File: config.mk
export PLATFORM = asap7
export DESIGN_NAME = ifetch_stage
export DESIGN_NICKNAME = d
export VERILOG_FILES = /design/src/rtl/ifetch_pkg.sv /design/src/rtl/ifetch_pc_reg.sv /design/src/rtl/ifetch_stage.sv
export SDC_FILE = /design/constraint.sdc
export NUM_CORES = 1
export LEC_CHECK = 0
export BUFFER_PORTS_ARGS = -buffer_cell BUFx2_ASAP7_75t_R
export CORE_AREA = 1 1 25.4 15.9
export CORNER = TC
export CTS_CLUSTER_SIZE = 40
export DETAILED_ROUTE_END_ITERATION = 10
export DIE_AREA = 0 0 26.4 16.9
export GPL_TIMING_DRIVEN = 0
export PLACE_DENSITY = 0.55
export SYNTH_ARGS = -nofsm -noshare
export SYNTH_HDL_FRONTEND = slang
export SYNTH_SLANG_ARGS = --single-unit
File: constraint.sdc
# times in ps, capacitances in fF
create_clock -name Clk -period 332 [get_ports Clk]
set_input_delay 16.6 -clock Clk [delete_from_list [all_inputs] [get_ports Clk]]
set_output_delay 16.6 -clock Clk [all_outputs]
set_load 1 [all_outputs]
File: src/rtl/ifetch_pkg.sv
// ============================================================================
// Module  : ifetch_pkg
// Brief   : Shared widths and FSM encoding for the instruction fetch stage.
//           IFETCH_ALIGN_CHECK_EN adds the FAULT state.
// Rev     : 1.0  initial release
// ============================================================================
`default_nettype none

package ifetch_pkg;

  localparam int INSTR_W = 32;
  localparam int CNT_W   = 16;

`ifdef IFETCH_ALIGN_CHECK_EN
  typedef enum logic [1:0] {
    ST_FETCH  = 2'd0,
    ST_HOLD   = 2'd1,
    ST_SQUASH = 2'd2,
    ST_FAULT  = 2'd3
  } fetch_state_e;
`else
  typedef enum logic [1:0] {
    ST_FETCH  = 2'd0,
    ST_HOLD   = 2'd1,
    ST_SQUASH = 2'd2
  } fetch_state_e;
`endif

endpackage

`default_nettype wire

File: src/rtl/ifetch_pc_reg.sv
// ============================================================================
// Module  : ifetch_pc_reg
// Brief   : Program counter with sequential increment and redirect mux.
// Rev     : 1.0  initial release
// ============================================================================
`default_nettype none

module ifetch_pc_reg #(
  parameter logic [31:0] RESET_PC = 32'h0000_0000,
  parameter int          PC_INC   = 4
) (
  input  logic        clk,
  input  logic        rst,
  input  logic        inc_en,
  input  logic        redirect_en,
  input  logic [31:0] target,
  output logic [31:0] pc
);

  logic [31:0] pc_d, pc_q;

  // Redirect wins over increment; the FSM never asserts both together.
  always_comb begin
    pc_d = pc_q;
    if (redirect_en) begin
      pc_d = target;
    end else if (inc_en) begin
      pc_d = pc_q + 32'(PC_INC);
    end
  end

  always_ff @(posedge clk) begin
    if (rst) begin
      pc_q <= RESET_PC;
    end else begin
      pc_q <= pc_d;
    end
  end

  assign pc = pc_q;

endmodule

`default_nettype wire

File: src/rtl/ifetch_stage.sv
// ============================================================================
// Module  : ifetch_stage
// Brief   : Single-outstanding instruction fetch with branch squash and a
//           decode handshake. IFETCH_ALIGN_CHECK_EN enables the sticky fault.
// Rev     : 1.0  initial release
// ============================================================================
`default_nettype none

module ifetch_stage
  import ifetch_pkg::*;
#(
  parameter logic [31:0] RESET_PC = 32'h0000_0000,
  parameter int          PC_INC   = 4
) (
  input  logic               Clk,
  input  logic               Reset,
  input  logic               Branch_Valid,
  input  logic [31:0]        Branch_Target,
  output logic               Imem_Req,
  output logic [31:0]        Imem_Addr,
  input  logic               Imem_Ack,
  input  logic [INSTR_W-1:0] Imem_Data,
  output logic [INSTR_W-1:0] Instr,
  output logic [31:0]        Instr_PC,
  output logic               Instr_Valid,
  input  logic               Instr_Ready,
  output logic [CNT_W-1:0]   Fetch_Count,
  output logic               Fault
);

`ifdef IFETCH_ALIGN_CHECK_EN
  localparam logic [31:0] ADDR_MASK = 32'hFFFF_FFFF;
`else
  localparam logic [31:0] ADDR_MASK = 32'hFFFF_FFFC;
`endif

  fetch_state_e       state_d, state_q;
  logic [INSTR_W-1:0] instr_d, instr_q;
  logic [31:0]        instr_pc_d, instr_pc_q;
  logic               valid_d, valid_q;
  logic [CNT_W-1:0]   cnt_d, cnt_q;
  logic [31:0]        sq_addr_d, sq_addr_q;
  logic [31:0]        pc;
  logic               req_c;
  logic               pc_inc_c;
  logic               pc_redirect_c;
`ifdef IFETCH_ALIGN_CHECK_EN
  logic               fault_d, fault_q;
`endif

  ifetch_pc_reg #(
    .RESET_PC (RESET_PC),
    .PC_INC   (PC_INC)
  ) u_pc_reg (
    .clk         (Clk),
    .rst         (Reset),
    .inc_en      (pc_inc_c),
    .redirect_en (pc_redirect_c),
    .target      (Branch_Target),
    .pc          (pc)
  );

  always_comb begin
    state_d       = state_q;
    instr_d       = instr_q;
    instr_pc_d    = instr_pc_q;
    valid_d       = valid_q;
    cnt_d         = cnt_q;
    sq_addr_d     = sq_addr_q;
    req_c         = 1'b0;
    pc_inc_c      = 1'b0;
    pc_redirect_c = 1'b0;
`ifdef IFETCH_ALIGN_CHECK_EN
    fault_d       = fault_q;
`endif
    case (state_q)
      ST_FETCH: begin
`ifdef IFETCH_ALIGN_CHECK_EN
        if (pc[1:0] != 2'b00) begin
          fault_d = 1'b1;
          state_d = ST_FAULT;
        end else
`endif
        begin
          req_c = 1'b1;
          if (Imem_Ack) begin
            if (Branch_Valid) begin
              pc_redirect_c = 1'b1;
            end else begin
              instr_d    = Imem_Data;
              instr_pc_d = pc;
              valid_d    = 1'b1;
              pc_inc_c   = 1'b1;
              state_d    = ST_HOLD;
            end
          end else if (Branch_Valid) begin
            // The stale request keeps its address until memory acks it.
            sq_addr_d     = pc;
            pc_redirect_c = 1'b1;
            state_d       = ST_SQUASH;
          end
        end
      end
      ST_HOLD: begin
        if (Instr_Ready) begin
          cnt_d = cnt_q + 1'b1;
        end
        if (Branch_Valid || Instr_Ready) begin
          valid_d = 1'b0;
          state_d = ST_FETCH;
        end
        pc_redirect_c = Branch_Valid;
      end
      ST_SQUASH: begin
        req_c         = 1'b1;
        pc_redirect_c = Branch_Valid;
        if (Imem_Ack) begin
          state_d = ST_FETCH;
        end
      end
      default: begin
        state_d = state_q;
      end
    endcase
  end

  always_ff @(posedge Clk) begin
    if (Reset) begin
      state_q    <= ST_FETCH;
      instr_q    <= '0;
      instr_pc_q <= '0;
      valid_q    <= 1'b0;
      cnt_q      <= '0;
      sq_addr_q  <= '0;
`ifdef IFETCH_ALIGN_CHECK_EN
      fault_q    <= 1'b0;
`endif
    end else begin
      state_q    <= state_d;
      instr_q    <= instr_d;
      instr_pc_q <= instr_pc_d;
      valid_q    <= valid_d;
      cnt_q      <= cnt_d;
      sq_addr_q  <= sq_addr_d;
`ifdef IFETCH_ALIGN_CHECK_EN
      fault_q    <= fault_d;
`endif
    end
  end

  assign Imem_Req    = req_c & ~Reset;
  assign Imem_Addr   = ((state_q == ST_SQUASH) ? sq_addr_q : pc) & ADDR_MASK;
  assign Instr       = instr_q;
  assign Instr_PC    = instr_pc_q;
  assign Instr_Valid = valid_q;
  assign Fetch_Count = cnt_q;
`ifdef IFETCH_ALIGN_CHECK_EN
  assign Fault       = fault_q;
`else
  assign Fault       = 1'b0;
`endif

endmodule

`default_nettype wire
File: asap7_excerpts/config.mk
# From asap7/config.mk (excerpt)
# A value set with ?= is a default, which the design's own settings replace.
export DONT_USE_CELLS          = *x1p*_ASAP7* *xp*_ASAP7*
export DONT_USE_CELLS          += SDF* ICG*
export PLACE_DENSITY ?= 0.60
export MIN_ROUTING_LAYER       ?= M2
export MIN_CLK_ROUTING_LAYER   ?= M4
export MAX_ROUTING_LAYER       ?= M7
File: asap7_excerpts/tech.lef
# From asap7/lef/asap7_tech_1x_201209.lef (excerpt)
LAYER M1
  TYPE ROUTING ;
  DIRECTION VERTICAL ;
  PITCH 0.036 ;
  WIDTH 0.018 ;
END M1
LAYER M2
  TYPE ROUTING ;
  DIRECTION HORIZONTAL ;
  WIDTH 0.018 ;
  PITCH 0.045 0.036 ;
END M2
LAYER M3
  TYPE ROUTING ;
  DIRECTION VERTICAL ;
  PITCH 0.036 ;
  WIDTH 0.018 ;
END M3
LAYER M4
  TYPE ROUTING ;
  DIRECTION HORIZONTAL ;
  PITCH 0.048 ;
  WIDTH 0.024 ;
END M4
LAYER M5
  TYPE ROUTING ;
  DIRECTION VERTICAL ;
  PITCH 0.048 ;
  WIDTH 0.024 ;
END M5
LAYER M6
  TYPE ROUTING ;
  DIRECTION HORIZONTAL ;
  PITCH 0.064 ;
  WIDTH 0.032 ;
END M6
LAYER M7
  TYPE ROUTING ;
  DIRECTION VERTICAL ;
  PITCH 0.064 ;
  WIDTH 0.032 ;
  TYPE ROUTING ;
  DIRECTION VERTICAL ;
END M7
# From asap7/lef/asap7sc7p5t_28_R_1x_220121a.lef (excerpt)
SITE asap7sc7p5t
  CLASS CORE ;
  SIZE 0.054 BY 0.270 ;
END asap7sc7p5t
File: asap7_excerpts/setRC.tcl
# From asap7/setRC.tcl (excerpt)
# Resistance in kohm and capacitance in fF, per um of wire. Final timing uses extracted values instead.
set_layer_rc -layer M2 -resistance 4.62311E-02 -capacitance 1.84542E-01
set_layer_rc -layer M3 -resistance 3.63251E-02 -capacitance 1.53955E-01
set_layer_rc -layer M4 -resistance 2.03083E-02 -capacitance 1.89434E-01
set_layer_rc -layer M5 -resistance 1.93005E-02 -capacitance 1.71593E-01
set_layer_rc -layer M6 -resistance 1.18619E-02 -capacitance 1.76146E-01
set_layer_rc -layer M7 -resistance 1.25311E-02 -capacitance 1.47030E-01
set_wire_rc -signal -resistance 3.23151E-02 -capacitance 1.73323E-01
set_wire_rc -clock -resistance 5.13971E-02 -capacitance 1.44549E-01
File: asap7_excerpts/cells.lib
/* An excerpt, not the whole library; the values are those that the flow read. Cells: for some kinds
   of gate, the type with the most total area after synthesis of the first run. Some cells of the
   worst setup path after synthesis of the first run are included. Some of that path's arcs have
   their delay table, in full. Where several tables fit an arc's edges, the slowest sets its delay;
   tables that set no delay on this path are left out. Units and nominal conditions, the same in
   each file, are given once. Other cells, attributes and tables are omitted. */
/* asap7/lib/NLDM/asap7sc7p5t_INVBUF_RVT_TT_nldm_220122.lib.gz */
library (asap7sc7p5t_INVBUF_RVT_TT_nldm_211120) {
  delay_model : table_lookup;
  capacitive_load_unit (1,ff);
  leakage_power_unit : "1pW";
  time_unit : "1ps";
  voltage_unit : "1V";
  nom_temperature : 25;
  nom_voltage : 0.7;
  operating_conditions (PVT_0P7V_25C) {
    process : 1;
    temperature : 25;
    voltage : 0.7;
  }
  lu_table_template (delay_template_7x7_x1) {
    variable_1 : input_net_transition;
    variable_2 : total_output_net_capacitance;
  }
  cell (BUFx6f_ASAP7_75t_R) {
    area : 0.1458;
    pin (Y) {
      direction : output;
      function : "A";
      max_capacitance : 184.32;
      timing () {
        related_pin : "A";
        timing_sense : positive_unate;
        timing_type : combinational;
        cell_fall (delay_template_7x7_x1) {
          index_1 ("5, 10, 20, 40, 80, 160, 320");
          index_2 ("2.88, 5.76, 11.52, 23.04, 46.08, 92.16, 184.32");
          values ( \
            "15.8558, 18.1043, 21.8641, 28.5753, 41.4033, 66.7055, 117.228", \
            "17.6858, 19.9362, 23.7036, 30.4251, 43.2495, 68.5685, 119.083", \
            "21.2604, 23.4789, 27.2467, 33.9522, 46.7578, 72.028, 122.543", \
            "27.2737, 29.6023, 33.501, 40.2615, 53.0502, 78.4474, 128.971", \
            "35.5785, 38.1133, 42.1747, 49.1103, 61.9839, 87.2891, 137.748", \
            "46.8189, 49.6562, 54.0969, 61.3466, 74.2953, 99.6163, 150.213", \
            "62.2754, 65.5446, 70.569, 78.3292, 91.6669, 116.761, 167" \
          );
        }
      }
    }
    pin (A) {
      direction : input;
      capacitance : 1.20287;
    }
  }
}
/* asap7/lib/NLDM/asap7sc7p5t_OA_RVT_TT_nldm_211120.lib.gz */
library (asap7sc7p5t_OA_RVT_TT_nldm_211120) {
  cell (OA211x2_ASAP7_75t_R) {
    area : 0.11664;
    leakage_power () {
      value : 158.446;
    }
    pin (Y) {
      direction : output;
      function : "(A1 * B * C) + (A2 * B * C)";
      max_capacitance : 92.16;
    }
    pin (A1) {
      direction : input;
      capacitance : 0.488092;
    }
    pin (A2) {
      direction : input;
      capacitance : 0.516908;
    }
    pin (B) {
      direction : input;
      capacitance : 0.393812;
    }
    pin (C) {
      direction : input;
      capacitance : 0.404454;
    }
  }
}
/* asap7/lib/NLDM/asap7sc7p5t_SEQ_RVT_TT_nldm_220123.lib */
library (asap7sc7p5t_SEQ_RVT_TT_nldm_220123) {
  lu_table_template (delay_template_7x7) {
    variable_1 : input_net_transition;
    variable_2 : total_output_net_capacitance;
  }
  cell (DFFHQNx1_ASAP7_75t_R) {
    area : 0.2916;
    leakage_power () {
      value : 229.737;
    }
    pin (QN) {
      direction : output;
      function : "IQN";
      max_capacitance : 46.08;
      timing () {
        related_pin : "CLK";
        timing_sense : non_unate;
        timing_type : rising_edge;
        cell_fall (delay_template_7x7) {
          index_1 ("5, 10, 20, 40, 80, 160, 320");
          index_2 ("0.72, 1.44, 2.88, 5.76, 11.52, 23.04, 46.08");
          values ( \
            "45.3965, 50.6291, 58.9449, 71.3712, 92.0028, 130.155, 205.035", \
            "47.1353, 52.3665, 60.6831, 73.1098, 93.7363, 131.906, 206.78", \
            "50.4067, 55.6394, 63.9543, 76.3841, 97.0178, 135.181, 210.049", \
            "56.0443, 61.2689, 69.5821, 82.014, 102.663, 140.816, 215.688", \
            "63.7522, 69.0054, 77.3232, 89.7627, 110.403, 148.556, 223.446", \
            "74.2208, 79.4393, 87.7537, 100.194, 120.85, 159.017, 233.905", \
            "88.24, 93.4425, 101.744, 114.199, 134.848, 173.039, 247.907" \
          );
        }
      }
    }
    pin (CLK) {
      direction : input;
      capacitance : 0.474736;
    }
    pin (D) {
      direction : input;
      capacitance : 0.558822;
    }
    ff (IQN,IQNN) {
      clocked_on : "CLK";
      next_state : "!D";
    }
  }
}
/* asap7/lib/NLDM/asap7sc7p5t_SIMPLE_RVT_TT_nldm_211120.lib.gz */
library (asap7sc7p5t_SIMPLE_RVT_TT_nldm_211120) {
  lu_table_template (delay_template_7x7_x1) {
    variable_1 : input_net_transition;
    variable_2 : total_output_net_capacitance;
  }
  cell (OR3x1_ASAP7_75t_R) {
    area : 0.08748;
    leakage_power () {
      value : 98.7865;
    }
    pin (Y) {
      direction : output;
      function : "(A) + (B) + (C)";
      max_capacitance : 46.08;
    }
    pin (A) {
      direction : input;
      capacitance : 0.591509;
    }
    pin (B) {
      direction : input;
      capacitance : 0.553062;
    }
    pin (C) {
      direction : input;
      capacitance : 0.553348;
    }
  }
  cell (XNOR2x1_ASAP7_75t_R) {
    area : 0.17496;
    pin (Y) {
      direction : output;
      function : "(A * B) + (!A * !B)";
      max_capacitance : 46.08;
      timing () {
        related_pin : "B";
        timing_sense : positive_unate;
        timing_type : combinational;
        when : "A";
        cell_fall (delay_template_7x7_x1) {
          index_1 ("5, 10, 20, 40, 80, 160, 320");
          index_2 ("0.72, 1.44, 2.88, 5.76, 11.52, 23.04, 46.08");
          values ( \
            "17.3507, 19.8004, 24.2503, 32.6754, 49.1452, 81.8777, 147.213", \
            "19.1761, 21.5968, 26.0556, 34.4887, 50.9703, 83.7253, 149.04", \
            "22.696, 25.1206, 29.5674, 38.0097, 54.4997, 87.2699, 152.594", \
            "28.4958, 30.9651, 35.5032, 43.9435, 60.4816, 93.2513, 158.608", \
            "36.5114, 39.0664, 43.6352, 52.0927, 68.6626, 101.473, 166.807", \
            "47.3347, 50.1134, 54.8961, 63.4127, 79.9219, 112.735, 178.112", \
            "62.1633, 65.3265, 70.4781, 79.2042, 95.6688, 128.389, 193.74" \
          );
        }
      }
    }
    pin (A) {
      direction : input;
      capacitance : 1.51956;
    }
    pin (B) {
      direction : input;
      capacitance : 1.51635;
    }
  }
}
-- After elaboration in Yosys (flattened, before gate mapping)
Index checks and enable logic that the tools add are counted.
- flip-flop bits (word level): 147
- add/subtract/negate cells: 2
- equal/unequal tests: 8
- multiplexer cells: 19
- bitwise logic cells: 4
- reduce and logical (&&, ||, !) cells: 12
- operator list (kind ; number):
    32-bit two-way mux ; 3
    32-bit by 3-bit adder with 32-bit output (second input constant) ; 1
    16-bit by 1-bit adder with 16-bit output (second input constant) ; 1
    2-bit two-way mux ; 5
    1-bit two-way mux ; 8
    2-bit != test (second input constant) ; 4
    3-bit != test (second input constant) ; 2
    2-bit case mux with 3 select lines ; 1
    3-bit AND reduction ; 2
    5-bit AND reduction ; 1
    1-bit case mux with 2 select lines ; 2
    4-bit AND reduction ; 1
    2-bit nonzero test ; 2
    2-bit OR reduction ; 2
    1-bit inverter ; 3
    3-bit nonzero test ; 1
    2-bit by 1-bit equality test with 1-bit output (second input constant) ; 1
    2-bit equality test (second input constant) ; 1
    2-bit logical NOT ; 1
    2-bit AND reduction ; 1
    1-bit bitwise AND ; 1
    1-bit logical OR ; 1

-- Depth between registers and ports, before layout
Gate-level depths: netlist of the first run.
- word-level depth: 5
- depth in mapped cells: 8
- mapped depth without buffers: 5

-- Hierarchy
A second synthesis of the first run with hierarchy kept.
- cells, all modules: 817
- area total of the unflattened synthesis: 101.710 µm²
- modules (own cells, without submodules) (module ; instances ; cells an instance ; area each (µm²) ; seq. area each (µm²)):
    ifetch_stage ; 1 ; 563 ; 72.113 ; 32.951
    ifetch_pc_reg ; 1 ; 254 ; 29.597 ; 9.331

-- Worst setup path before layout of the first run
Ideal clock, no wire load.
- path type: register to register
- from: reg u_pc_reg.pc_q[4], in the netlist u_pc_reg.pc[4]
- to: reg u_pc_reg.pc_q[24], in the netlist u_pc_reg.pc[24]
- setup time: 5.8 ps
- arrival time: 295.8 ps
- required time: 326.2 ps
- slack: 30.5 ps
- stages on the path, launching flop included: 8
- clock period less this slack: 301.5 ps
- cell sequence: DFFHQNx1 -> BUFx6f -> OR5x1 -> BUFx6f -> OR5x1 -> OR5x1 -> XNOR2x1 -> AO22x2
- longest elaborated chain between the ends: 3
- RTL lines (what ; RTL line ; RTL):
    from (decl) ; ifetch_pc_reg.sv:20 ; logic [31:0] pc_d, pc_q;
    from (signal assigned) ; ifetch_pc_reg.sv:36 ; pc_q <= pc_d;
    32-bit by 3-bit adder with 32-bit output ; ifetch_pc_reg.sv:28 ; pc_d = pc_q + 32'(PC_INC);
    32-bit two-way mux ; ifetch_pc_reg.sv:27 ; end else if (inc_en) begin
    32-bit two-way mux ; ifetch_pc_reg.sv:25 ; if (redirect_en) begin
No other way between the ends. The select of a mux whose other input is x is not followed.
A chain may end at the register's enable or synchronous reset.

-- Worst setup path after layout of the first run
- from: reg state_q[0]
- to: reg u_pc_reg.pc_q[2], in the netlist u_pc_reg.pc[2]
- longest elaborated chain between the ends: 4
- elaborated cells on any way between the ends: 8
- those cells by class: eq/ne: 2; mux: 3; reduce/logical: 3
- RTL lines (what ; RTL line ; RTL):
    from (decl) ; ifetch_stage.sv:37 ; fetch_state_e state_d, state_q;
    from (signal assigned) ; ifetch_stage.sv:139 ; state_q <= state_d;
    2-bit equality test / 2-bit by 1-bit equality test with 1-bit output (equally long branches) ; ifetch_stage.sv:76 ; case (state_q)
    2-bit OR reduction (no source line) ; -- ;
    1-bit case mux with 2 select lines ; ifetch_stage.sv:76 ;
    32-bit two-way mux / 2-bit nonzero test (equally long branches) ; -- ;
Several ways; a longest one is shown, not always the timed one.

-- Use of the excerpt's cells after synthesis of the first run
- instances and area (cell ; number ; total area (µm²)):
    DFFHQNx1 ; 145 ; 42.282
    OA211x2 ; 102 ; 11.897
    OR3x1 ; 84 ; 7.348
    BUFx6f ; 2 ; 0.292
    XNOR2x1 ; 1 ; 0.175
    types not in the excerpt (32) ; 530 ; 43.740
    all cells ; 864 ; 105.734

-- Slew, load and delay along the worst setup path after synthesis of the first run
Ideal clock, no wire load.
- path type: register to register
- launch clock arrival: 0.0 ps
- arc by arc (cell ; arc ; transitions ; input slew (ps) ; load capacitance (fF) ; arc delay (ps)):
    DFFHQNx1 ; CLK->QN ; rise->fall ; 0.0 ; 1.20 ; 47.2
    BUFx6f ; A->Y ; fall->fall ; 22.9 ; 5.81 ; 24.4
    OR5x1 ; C->Y ; fall->fall ; 11.6 ; 1.20 ; 47.5
    BUFx6f ; A->Y ; fall->fall ; 19.8 ; 6.58 ; 24.0
    OR5x1 ; C->Y ; fall->fall ; 12.3 ; 1.64 ; 50.1
    OR5x1 ; E->Y ; fall->fall ; 23.0 ; 1.52 ; 53.8
    XNOR2x1 ; B->Y ; fall->fall ; 22.3 ; 0.54 ; 22.8
    AO22x2 ; B1->Y ; fall->fall ; 11.9 ; 0.56 ; 26.0
- arrival time: 295.8 ps
- required time: 326.2 ps
- slack: 30.5 ps

==> results of run 1 <==
-- worst max-delay path by stage --
stage / from / cells past startpoint / endpoint / slack, ps
detailed placement: state_q[0]$_SDFFE_PP0P_ / 8 / u_pc_reg.pc[2]$_SDFFE_PP0P_ / 5
CTS: state_q[0]$_SDFFE_PP0P_ / 7 / Imem_Addr[23] / 0.3
floorplan: u_pc_reg.pc[4]$_SDFFE_PP0P_ / 7 / u_pc_reg.pc[24]$_SDFFE_PP0P_ / 30
global placement: state_q[0]$_SDFFE_PP0P_ / 8 / u_pc_reg.pc[2]$_SDFFE_PP0P_ / 4
finish: state_q[0]$_SDFFE_PP0P_ / 8 / u_pc_reg.pc[2]$_SDFFE_PP0P_ / 6
global route: state_q[0]$_SDFFE_PP0P_ / 7 / Imem_Addr[24] / 0.1
-- timing repair --
item,4_1_cts,5_1_grt
endpoints found under the hold margin,67,5
hold buffers,98,5
pin swaps,0,2
resized for setup,6,3
setup buffers,0,2
setup endpoints to repair,29,33
-- Yosys cell counts, drive strengths merged (5+ instances only) --
master and n:
AND3 22, OA211 102, OR4 23, NAND2 62, INV 149, OA21 52, AO32 12, NOR3 5
OR3 85, BUF 83, OAI21 6, AO21 22, DFFHQN 145, AOI211 7, XNOR2 8, AOI22 5
OR5 9, AOI21 7, AO221 5, AND2 15, NOR2 15, OR2 9, AO22 5
-- kinds of logic (layout without fill, tap and decap cells) --
logic type | after synthesis | after routing | synth area share
other | 1 | 3 | 0.0004137
xor gates and xnor gates | 8 | 8 | 0.01227
buffers and inverters | 232 | 546 | 0.1212
DFF | 145 | 145 | 0.3999
AOI/OAI and AO/OA | 227 | 227 | 0.2477
and+or+nand+nor | 251 | 251 | 0.2186
-- state kept, by name (all words and copies together) (netlist names) --
| register | count |
|---|---|
| u_pc_reg.pc | 32 |
| Fetch_Count | 16 |
| sq_addr_q | 30 |
| Instr_Valid | 1 |
| Instr_PC | 32 |
| Instr | 32 |
| state_q | 2 |
-- report_power, final --
part | internal, W | total, W | switching (W)
combinational | 0.000136 | 0.000273 | 0.000136
sequential | 0.000565 | 0.000581 | 0.0000157
clock | 0.000463 | 0.000718 | 0.000255
total | 0.00116 | 0.00157 | 0.000407
-- area by class of cell --
cell class / count / area, um2 / area share
multi-input cells: 486 / 50.65 / 0.3682
flip-flops and latches: 145 / 42.28 / 0.3074
repair buffers: 283 / 20.66 / 0.1502
clock buffers: 25 / 7.100 / 0.05162
inverters: 149 / 6.532 / 0.04749
plain buffers: 82 / 6.371 / 0.04632
well taps: 108 / 3.149 / 0.02290
clock inverters: 7 / 0.6707 / 0.004876
tie cells: 3 / 0.1312 / 0.0009540
-- metal layers --
layer  vias to the layer above  global-route usage  wire (um)
M6                           0                   0          0
M2                        5098              0.2367       1539
M3                         690              0.1551       1384
M5                           0             0.01737         95
M4                         119             0.03113        344
M7                           -                   0          0
M1                        3555                   -          -
-- worst max-delay path, cell delays in order (launching register included) --
cell and delay, ps:
DFFHQNx1 49, BUFx3 28, AND3x1 28, BUFx2 32, AND2x2 32, BUFx2 37
BUFx2 50, AO22x1 29, OA21x2 21
-- through the flow --
stage / cells / power [W] / util
finish: 1288 / 0.001571 / 0.3874
global route: 1288 / 0.001609 / 0.3874
CTS: 1281 / 0.001576 / 0.3856
detailed placement: 1152 / 0.0008467 / 0.3434
global placement: 1152 / 0.0008461 / 0.3434
floorplan: 866 / 0.0007631 / -
==> flow_results.xml, run 1 <==
<?xml version="1.0" encoding="UTF-8"?>
<metrics>
  <group name="global_routing">
    <metric name="via_count_of_the_first_global_routing_pass" unit="">8317</metric>
    <metric name="grt.overflow.total" unit="">0</metric>
    <metric name="grt_start_max_net_pins" unit="">18</metric>
    <metric name="grt_pass1_wl" unit="um">4851</metric>
    <metric name="track_usage" unit="">0.08990</metric>
  </group>
  <group name="run_status">
    <metric name="outcome" unit="">completed</metric>
  </group>
  <group name="yosys">
    <metric name="synth_top_area_share" unit="">0.3999</metric>
    <metric name="syn_inst" unit="">864</metric>
    <metric name="yosysSeqAreaShare" unit="">0.3999</metric>
    <metric name="yosys.area.top_type" unit="">DFFHQNx1</metric>
    <metric name="synth-seq-cells" unit="">145</metric>
    <metric name="post_synth_num_cell_types" unit="">37</metric>
    <metric name="yosys-top-cells-area" unit="">DFFHQNx1, OA211x2, OR3x1</metric>
    <metric name="synth-warning-count" unit="">1</metric>
    <metric name="post_synth.cell_area_avg" unit="um2">0.1224</metric>
    <metric name="syn_area" unit="um2">105.7</metric>
    <metric name="top_reg_cell_synth" unit="">DFFHQNx1</metric>
    <metric name="ys_async_sr_fraction" unit="">0</metric>
  </group>
  <group name="floorplanning">
    <metric name="core-area" unit="um2">355.1</metric>
    <metric name="floorplan.io_pins" unit="">184</metric>
    <metric name="die_width" unit="um">26.40</metric>
    <metric name="fp-row-count" unit="">54</metric>
    <metric name="die_area" unit="um2">446.2</metric>
    <metric name="die_y" unit="um">16.90</metric>
    <metric name="starting_density_of_the_core" unit="">0.2978</metric>
  </group>
  <group name="detailed_routing">
    <metric name="detail_route.wl_per_cell" unit="um">2.611</metric>
    <metric name="drt-pass1-iter-count" unit="">4</metric>
    <metric name="residual_drc" unit="">0</metric>
    <metric name="via_density" unit="">7.346</metric>
    <metric name="drt_first_iter_violations" unit="">228</metric>
    <metric name="antenna_left" unit="">0</metric>
    <metric name="drt_wl_total" unit="um">3363</metric>
    <metric name="dr_total_vias" unit="">9462</metric>
  </group>
  <group name="sta">
    <metric name="setup-violations-final" unit="">0</metric>
    <metric name="maxSlewHeadroom" unit="">0.7349</metric>
    <metric name="grt_setup_unrepaired" unit="">no</metric>
    <metric name="timing_max_transition_violations_final" unit="">0</metric>
    <metric name="min_period" unit="ps">326.1</metric>
    <metric name="maximum_frequency_from_static_timing_analysis" unit="MHz">3066</metric>
    <metric name="final.period_utilization" unit="">0.9823</metric>
    <metric name="final-hold-violation-count" unit="">0</metric>
    <metric name="whs" unit="ps">2.557</metric>
    <metric name="postLayoutSetupSlackWorst" unit="ps">5.860</metric>
    <metric name="worst_pin_slew" unit="ps">84.82</metric>
    <metric name="worst_clock_skew" unit="ps">8.781</metric>
    <metric name="fin_tns_setup" unit="ps">0</metric>
  </group>
  <group name="power">
    <metric name="power.density" unit="nW/um2">11420</metric>
    <metric name="cellLeakagePower" unit="nW">128.6</metric>
    <metric name="ir_worst_vdd" unit="mV">4.302</metric>
  </group>
  <group name="setup_path">
    <metric name="r2r-end" unit="">u_pc_reg.pc[2]$_SDFFE_PP0P_</metric>
    <metric name="critical_path_class" unit="">reg -&gt; reg</metric>
    <metric name="critical_path_required_time" unit="ps">400</metric>
    <metric name="critPathLaunchType" unit="">register</metric>
    <metric name="cp-end-kind" unit="">register</metric>
    <metric name="r2r.worst_path.cells" unit="">8</metric>
    <metric name="r2r_start" unit="">state_q[0]$_SDFFE_PP0P_</metric>
    <metric name="timing.critical_path.fanout_max" unit="">10</metric>
    <metric name="r2r_setup_slack" unit="ps">6</metric>
    <metric name="arrival" unit="ps">394</metric>
  </group>
  <group name="clock_tree">
    <metric name="cts_tree" unit="">built</metric>
    <metric name="path_clk_slew" unit="ps">14</metric>
    <metric name="htree_levels" unit="">4</metric>
    <metric name="numCtsBuffers" unit="">17</metric>
    <metric name="cts_root_buf" unit="">BUFx8</metric>
    <metric name="clock_latency_of_the_later_clocked_register_in_the_worst_skew_pair" unit="ps">82</metric>
    <metric name="maximum_root_to_sink_buffer_count" unit="">2</metric>
    <metric name="tritoncts_num_sinks" unit="">145</metric>
  </group>
  <group name="worst_hold_path">
    <metric name="worstHoldStart" unit="">Imem_Data[30]</metric>
    <metric name="min_path_cells" unit="">4</metric>
    <metric name="hold-path-endpoint" unit="">Instr[30]$_SDFFE_PP0P_</metric>
    <metric name="timing.hold.worst.class" unit="">in -&gt; reg</metric>
  </group>
  <group name="layout">
    <metric name="fin_nets" unit="">1236</metric>
    <metric name="flow.area_growth_from_synthesis" unit="%">30.09</metric>
    <metric name="drive_above_1_share" unit="">0.4992</metric>
    <metric name="filler_cell_count" unit="">1849</metric>
    <metric name="layout.cells.most_common_list" unit="">BUFx2, INVx1, DFFHQNx1</metric>
    <metric name="postLayoutCellArea" unit="um2">137.5</metric>
    <metric name="mostFrequentLayoutCell" unit="">BUFx2</metric>
    <metric name="antenna_cells_inserted" unit="">0</metric>
  </group>
  <group name="flow_run">
    <metric name="max-cap-violations" unit="">0</metric>
  </group>
  <group name="placed_design">
    <metric name="dp_slack" unit="ps">5.283</metric>
    <metric name="dp.final_hpwl" unit="um">2545</metric>
    <metric name="placedInstanceArea" unit="um2">121.9</metric>
    <metric name="globalplace.congestion" unit="">0.5904</metric>
    <metric name="port_buffers" unit="">178</metric>
  </group>
</metrics>
Note: power is estimated with default switching activity, not from simulation.
==> run 2, diff against run 1 <==
--- a/config.mk
+++ b/config.mk
@@ -12,7 +12,7 @@
 export DETAILED_ROUTE_END_ITERATION = 10
 export DIE_AREA = 0 0 26.4 16.9
 export GPL_TIMING_DRIVEN = 0
-export PLACE_DENSITY = 0.55
+export PLACE_DENSITY = 0.5
 export SYNTH_ARGS = -nofsm -noshare
 export SYNTH_HDL_FRONTEND = slang
 export SYNTH_SLANG_ARGS = --single-unit
==> run 2 against run 1 <==
Net effect:
- flip-flop and latch count unchanged
- register-to-register slack is essentially flat
- worst hold slack worse by 0.23 ps
- critical path type unchanged
- setup slack improved by 1.3 ps
- core utilization grew 0.64 points
- clock-buffer cell count decreased by 1
- final cell count up 1.1%
- design area up 1.6%
- clock skew decreased by 0.97 ps
- combinational power is 1% higher
==> flow_results.xml, run 2 (synthesized netlist as in run 1, its figures left out) <==
<?xml version="1.0" encoding="UTF-8"?>
<metrics>
  <group name="sta">
    <metric name="whs" unit="ps">2.325</metric>
    <metric name="maximum_frequency_from_static_timing_analysis" unit="MHz">3078</metric>
    <metric name="worst_pin_slew" unit="ps">89.25</metric>
    <metric name="setup-violations-final" unit="">0</metric>
    <metric name="maxSlewHeadroom" unit="">0.7211</metric>
    <metric name="min_period" unit="ps">324.9</metric>
    <metric name="fin_tns_setup" unit="ps">0</metric>
    <metric name="grt_setup_unrepaired" unit="">no</metric>
    <metric name="final-hold-violation-count" unit="">0</metric>
    <metric name="final.period_utilization" unit="">0.9785</metric>
    <metric name="timing_max_transition_violations_final" unit="">0</metric>
    <metric name="worst_clock_skew" unit="ps">7.809</metric>
  </group>
  <group name="detailed_routing">
    <metric name="sum_of_routed_wire_segments_on_m2" unit="um">1560</metric>
    <metric name="residual_drc" unit="">0</metric>
    <metric name="dr_total_vias" unit="">9538</metric>
    <metric name="detail_route.wl_per_cell" unit="um">2.610</metric>
    <metric name="drt_first_iter_violations" unit="">162</metric>
    <metric name="drt-pass1-iter-count" unit="">4</metric>
    <metric name="via_density" unit="">7.326</metric>
    <metric name="drt_wl_total" unit="um">3398</metric>
    <metric name="m3_wl" unit="um">1398</metric>
    <metric name="antenna_left" unit="">0</metric>
    <metric name="m4_length" unit="um">338</metric>
  </group>
  <group name="global_routing">
    <metric name="track_usage" unit="">0.09097</metric>
    <metric name="grt.overflow.total" unit="">0</metric>
    <metric name="grt_pass1_wl" unit="um">4903</metric>
    <metric name="via_count_of_the_first_global_routing_pass" unit="">8314</metric>
    <metric name="grt_start_max_net_pins" unit="">18</metric>
  </group>
  <group name="power">
    <metric name="power.density" unit="nW/um2">11490</metric>
    <metric name="power.share.switching" unit="">0.2588</metric>
    <metric name="ir_worst_vdd" unit="mV">4.737</metric>
    <metric name="power.internal" unit="W">0.001190</metric>
    <metric name="power_frac_comb" unit="">0.173</metric>
    <metric name="cellLeakagePower" unit="nW">130.3</metric>
    <metric name="report.power.total" unit="W">0.001606</metric>
    <metric name="clock_power_share" unit="">0.466</metric>
    <metric name="seq_power_share" unit="">0.361</metric>
    <metric name="switching_power" unit="W">0.0004157</metric>
  </group>
  <group name="run_status">
    <metric name="outcome" unit="">completed</metric>
  </group>
  <group name="floorplanning">
    <metric name="floorplan.io_pins" unit="">184</metric>
    <metric name="die_area" unit="um2">446.2</metric>
    <metric name="fp-row-count" unit="">54</metric>
    <metric name="core-area" unit="um2">355.1</metric>
    <metric name="starting_density_of_the_core" unit="">0.2978</metric>
    <metric name="die_y" unit="um">16.90</metric>
    <metric name="die_width" unit="um">26.40</metric>
  </group>
  <group name="clock_tree">
    <metric name="numCtsBuffers" unit="">17</metric>
    <metric name="cts_tree" unit="">built</metric>
    <metric name="tritoncts_num_sinks" unit="">145</metric>
    <metric name="post-cts-setup-buffer-count" unit="">0</metric>
    <metric name="maximum_root_to_sink_buffer_count" unit="">2</metric>
    <metric name="htree_levels" unit="">4</metric>
    <metric name="clock_latency_of_the_later_clocked_register_in_the_worst_skew_pair" unit="ps">83</metric>
    <metric name="cts_root_buf" unit="">BUFx8</metric>
    <metric name="path_clk_slew" unit="ps">15</metric>
  </group>
  <group name="setup_path">
    <metric name="crit_chain" unit="">BUFx6f -&gt; OR5x1 -&gt; BUFx6f -&gt; OR5x1 -&gt; OR5x1 -&gt; XNOR2x1 -&gt; AO22x2</metric>
    <metric name="arrival" unit="ps">396</metric>
    <metric name="cp-end-kind" unit="">register</metric>
    <metric name="max_stage_delay" unit="ps">56</metric>
    <metric name="critical_path_class" unit="">reg -&gt; reg</metric>
    <metric name="crit_path_top_delay_cell" unit="">OR5x1</metric>
    <metric name="critPathLaunchType" unit="">register</metric>
    <metric name="path_delay_family" unit="">simple AND/OR/NAND/NOR gates</metric>
    <metric name="timing.critical_path.fanout_max" unit="">9</metric>
    <metric name="critical_path_buf_inv_count" unit="">2</metric>
    <metric name="worst_path_most_repeated_cell" unit="">OR5x1</metric>
    <metric name="critical_path_required_time" unit="ps">403</metric>
  </group>
  <group name="layout">
    <metric name="drive_above_1_share" unit="">0.5067</metric>
    <metric name="flow.area_growth_from_synthesis" unit="%">32.23</metric>
    <metric name="fin_nets" unit="">1250</metric>
    <metric name="postLayoutCellArea" unit="um2">139.8</metric>
    <metric name="antenna_cells_inserted" unit="">0</metric>
    <metric name="layout.cells.most_common_list" unit="">BUFx2, INVx1, DFFHQNx1</metric>
    <metric name="mostFrequentLayoutCell" unit="">BUFx2</metric>
    <metric name="fin_util" unit="">0.3937</metric>
    <metric name="filler_cell_count" unit="">1862</metric>
  </group>
  <group name="flow_run">
    <metric name="max-cap-violations" unit="">0</metric>
  </group>
  <group name="placed_design">
    <metric name="dp.final_hpwl" unit="um">2560</metric>
    <metric name="placedInstanceArea" unit="um2">121.9</metric>
    <metric name="globalplace.congestion" unit="">0.5808</metric>
    <metric name="port_buffers" unit="">178</metric>
  </group>
  <group name="worst_hold_path">
    <metric name="timing.hold.worst.class" unit="">in -&gt; reg</metric>
  </group>
</metrics>
## run 2: cell types whose count changed in the layout (fill, tap and decap cells not counted)
cell / before / now
INVx3: 3 / 1
INVx6: 3 / 1
CKINVDCx6p67: 0 / 1
NOR2x2: 0 / 1
BUFx6f: 3 / 4
BUFx4f: 5 / 2
NAND3x1: 1 / 0
BUFx24: 2 / 3
NOR2x1: 15 / 14
INVx5: 1 / 3
NAND3x2: 0 / 1
BUFx2: 355 / 369
CKINVDCx5p33: 0 / 2
## run 2: per-layer routing
metal  up-vias  global-route usage  part of all wire
M2        5183              0.2377              0.46
M5           0             0.02004             0.029
M6           0                   0                 0
M3         645              0.1548              0.41
M4         128             0.03388             0.099
M1        3582                   -                 -
M7           -                   0                 0
## run 2: final cells by class
| type | count | area, um2 | share of cell area |
|---|---|---|---|
| tap | 108 | 3.149 | 0.02253 |
| sequential | 145 | 42.28 | 0.3024 |
| buffer | 82 | 6.430 | 0.04599 |
| clock inverter | 8 | 1.487 | 0.01064 |
| multi-input combinational | 486 | 50.84 | 0.3636 |
| inverter | 149 | 6.532 | 0.04672 |
| clock buffer | 24 | 7.305 | 0.05225 |
| tie | 3 | 0.1312 | 0.0009386 |
| timing repair buffer | 297 | 21.65 | 0.1549 |
## run 2: tightest hold or removal path: stages
cell,delay (ps)
BUFx2,13
BUFx2,16
OR3x1,13
OA211x2,22
## run 2: path summary, 6_finish.rpt
check | to | cells after the start | from | slack [ps]
min reg2reg | Instr_PC[20]$_SDFFE_PP0P_ | 1 | Instr_PC[20]$_SDFFE_PP0P_ | 60
max | u_pc_reg.pc[24]$_SDFFE_PP0P_ | 7 | u_pc_reg.pc[4]$_SDFFE_PP0P_ | 7
min | Instr[31]$_SDFFE_PP0P_ | 4 | Imem_Data[31] | 2
max reg2reg | u_pc_reg.pc[24]$_SDFFE_PP0P_ | 7 | u_pc_reg.pc[4]$_SDFFE_PP0P_ | 7
## run 2: power groups by stage
stage	sequential [W]	clock, W	combinational [W]
after floorplan	0.000593	0	0.000170
after global placement	0.000595	0	0.000252
after detailed placement	0.000595	0	0.000252
after CTS	0.000581	0.000755	0.000277
after global routing	0.000581	0.000771	0.000292
final	0.000580	0.000748	0.000277
## run 2: metrics by stage
step	setup WS, ps	instances
CTS	1.041	1298
detailed placement	0.3221	1152
global placement	1.423	1152
finish	7.140	1302
global route	0.8937	1302
floorplan	30.47	866
## run 2: what timing repair did
action                                  4_1_cts  5_1_grt
gates resized for setup                       8        5
gates cloned                                  0        0
hold endpoints to repair                     67        4
endpoints found under the setup margin       30       25
pin swaps                                     0        0
hold buffers                                115        4
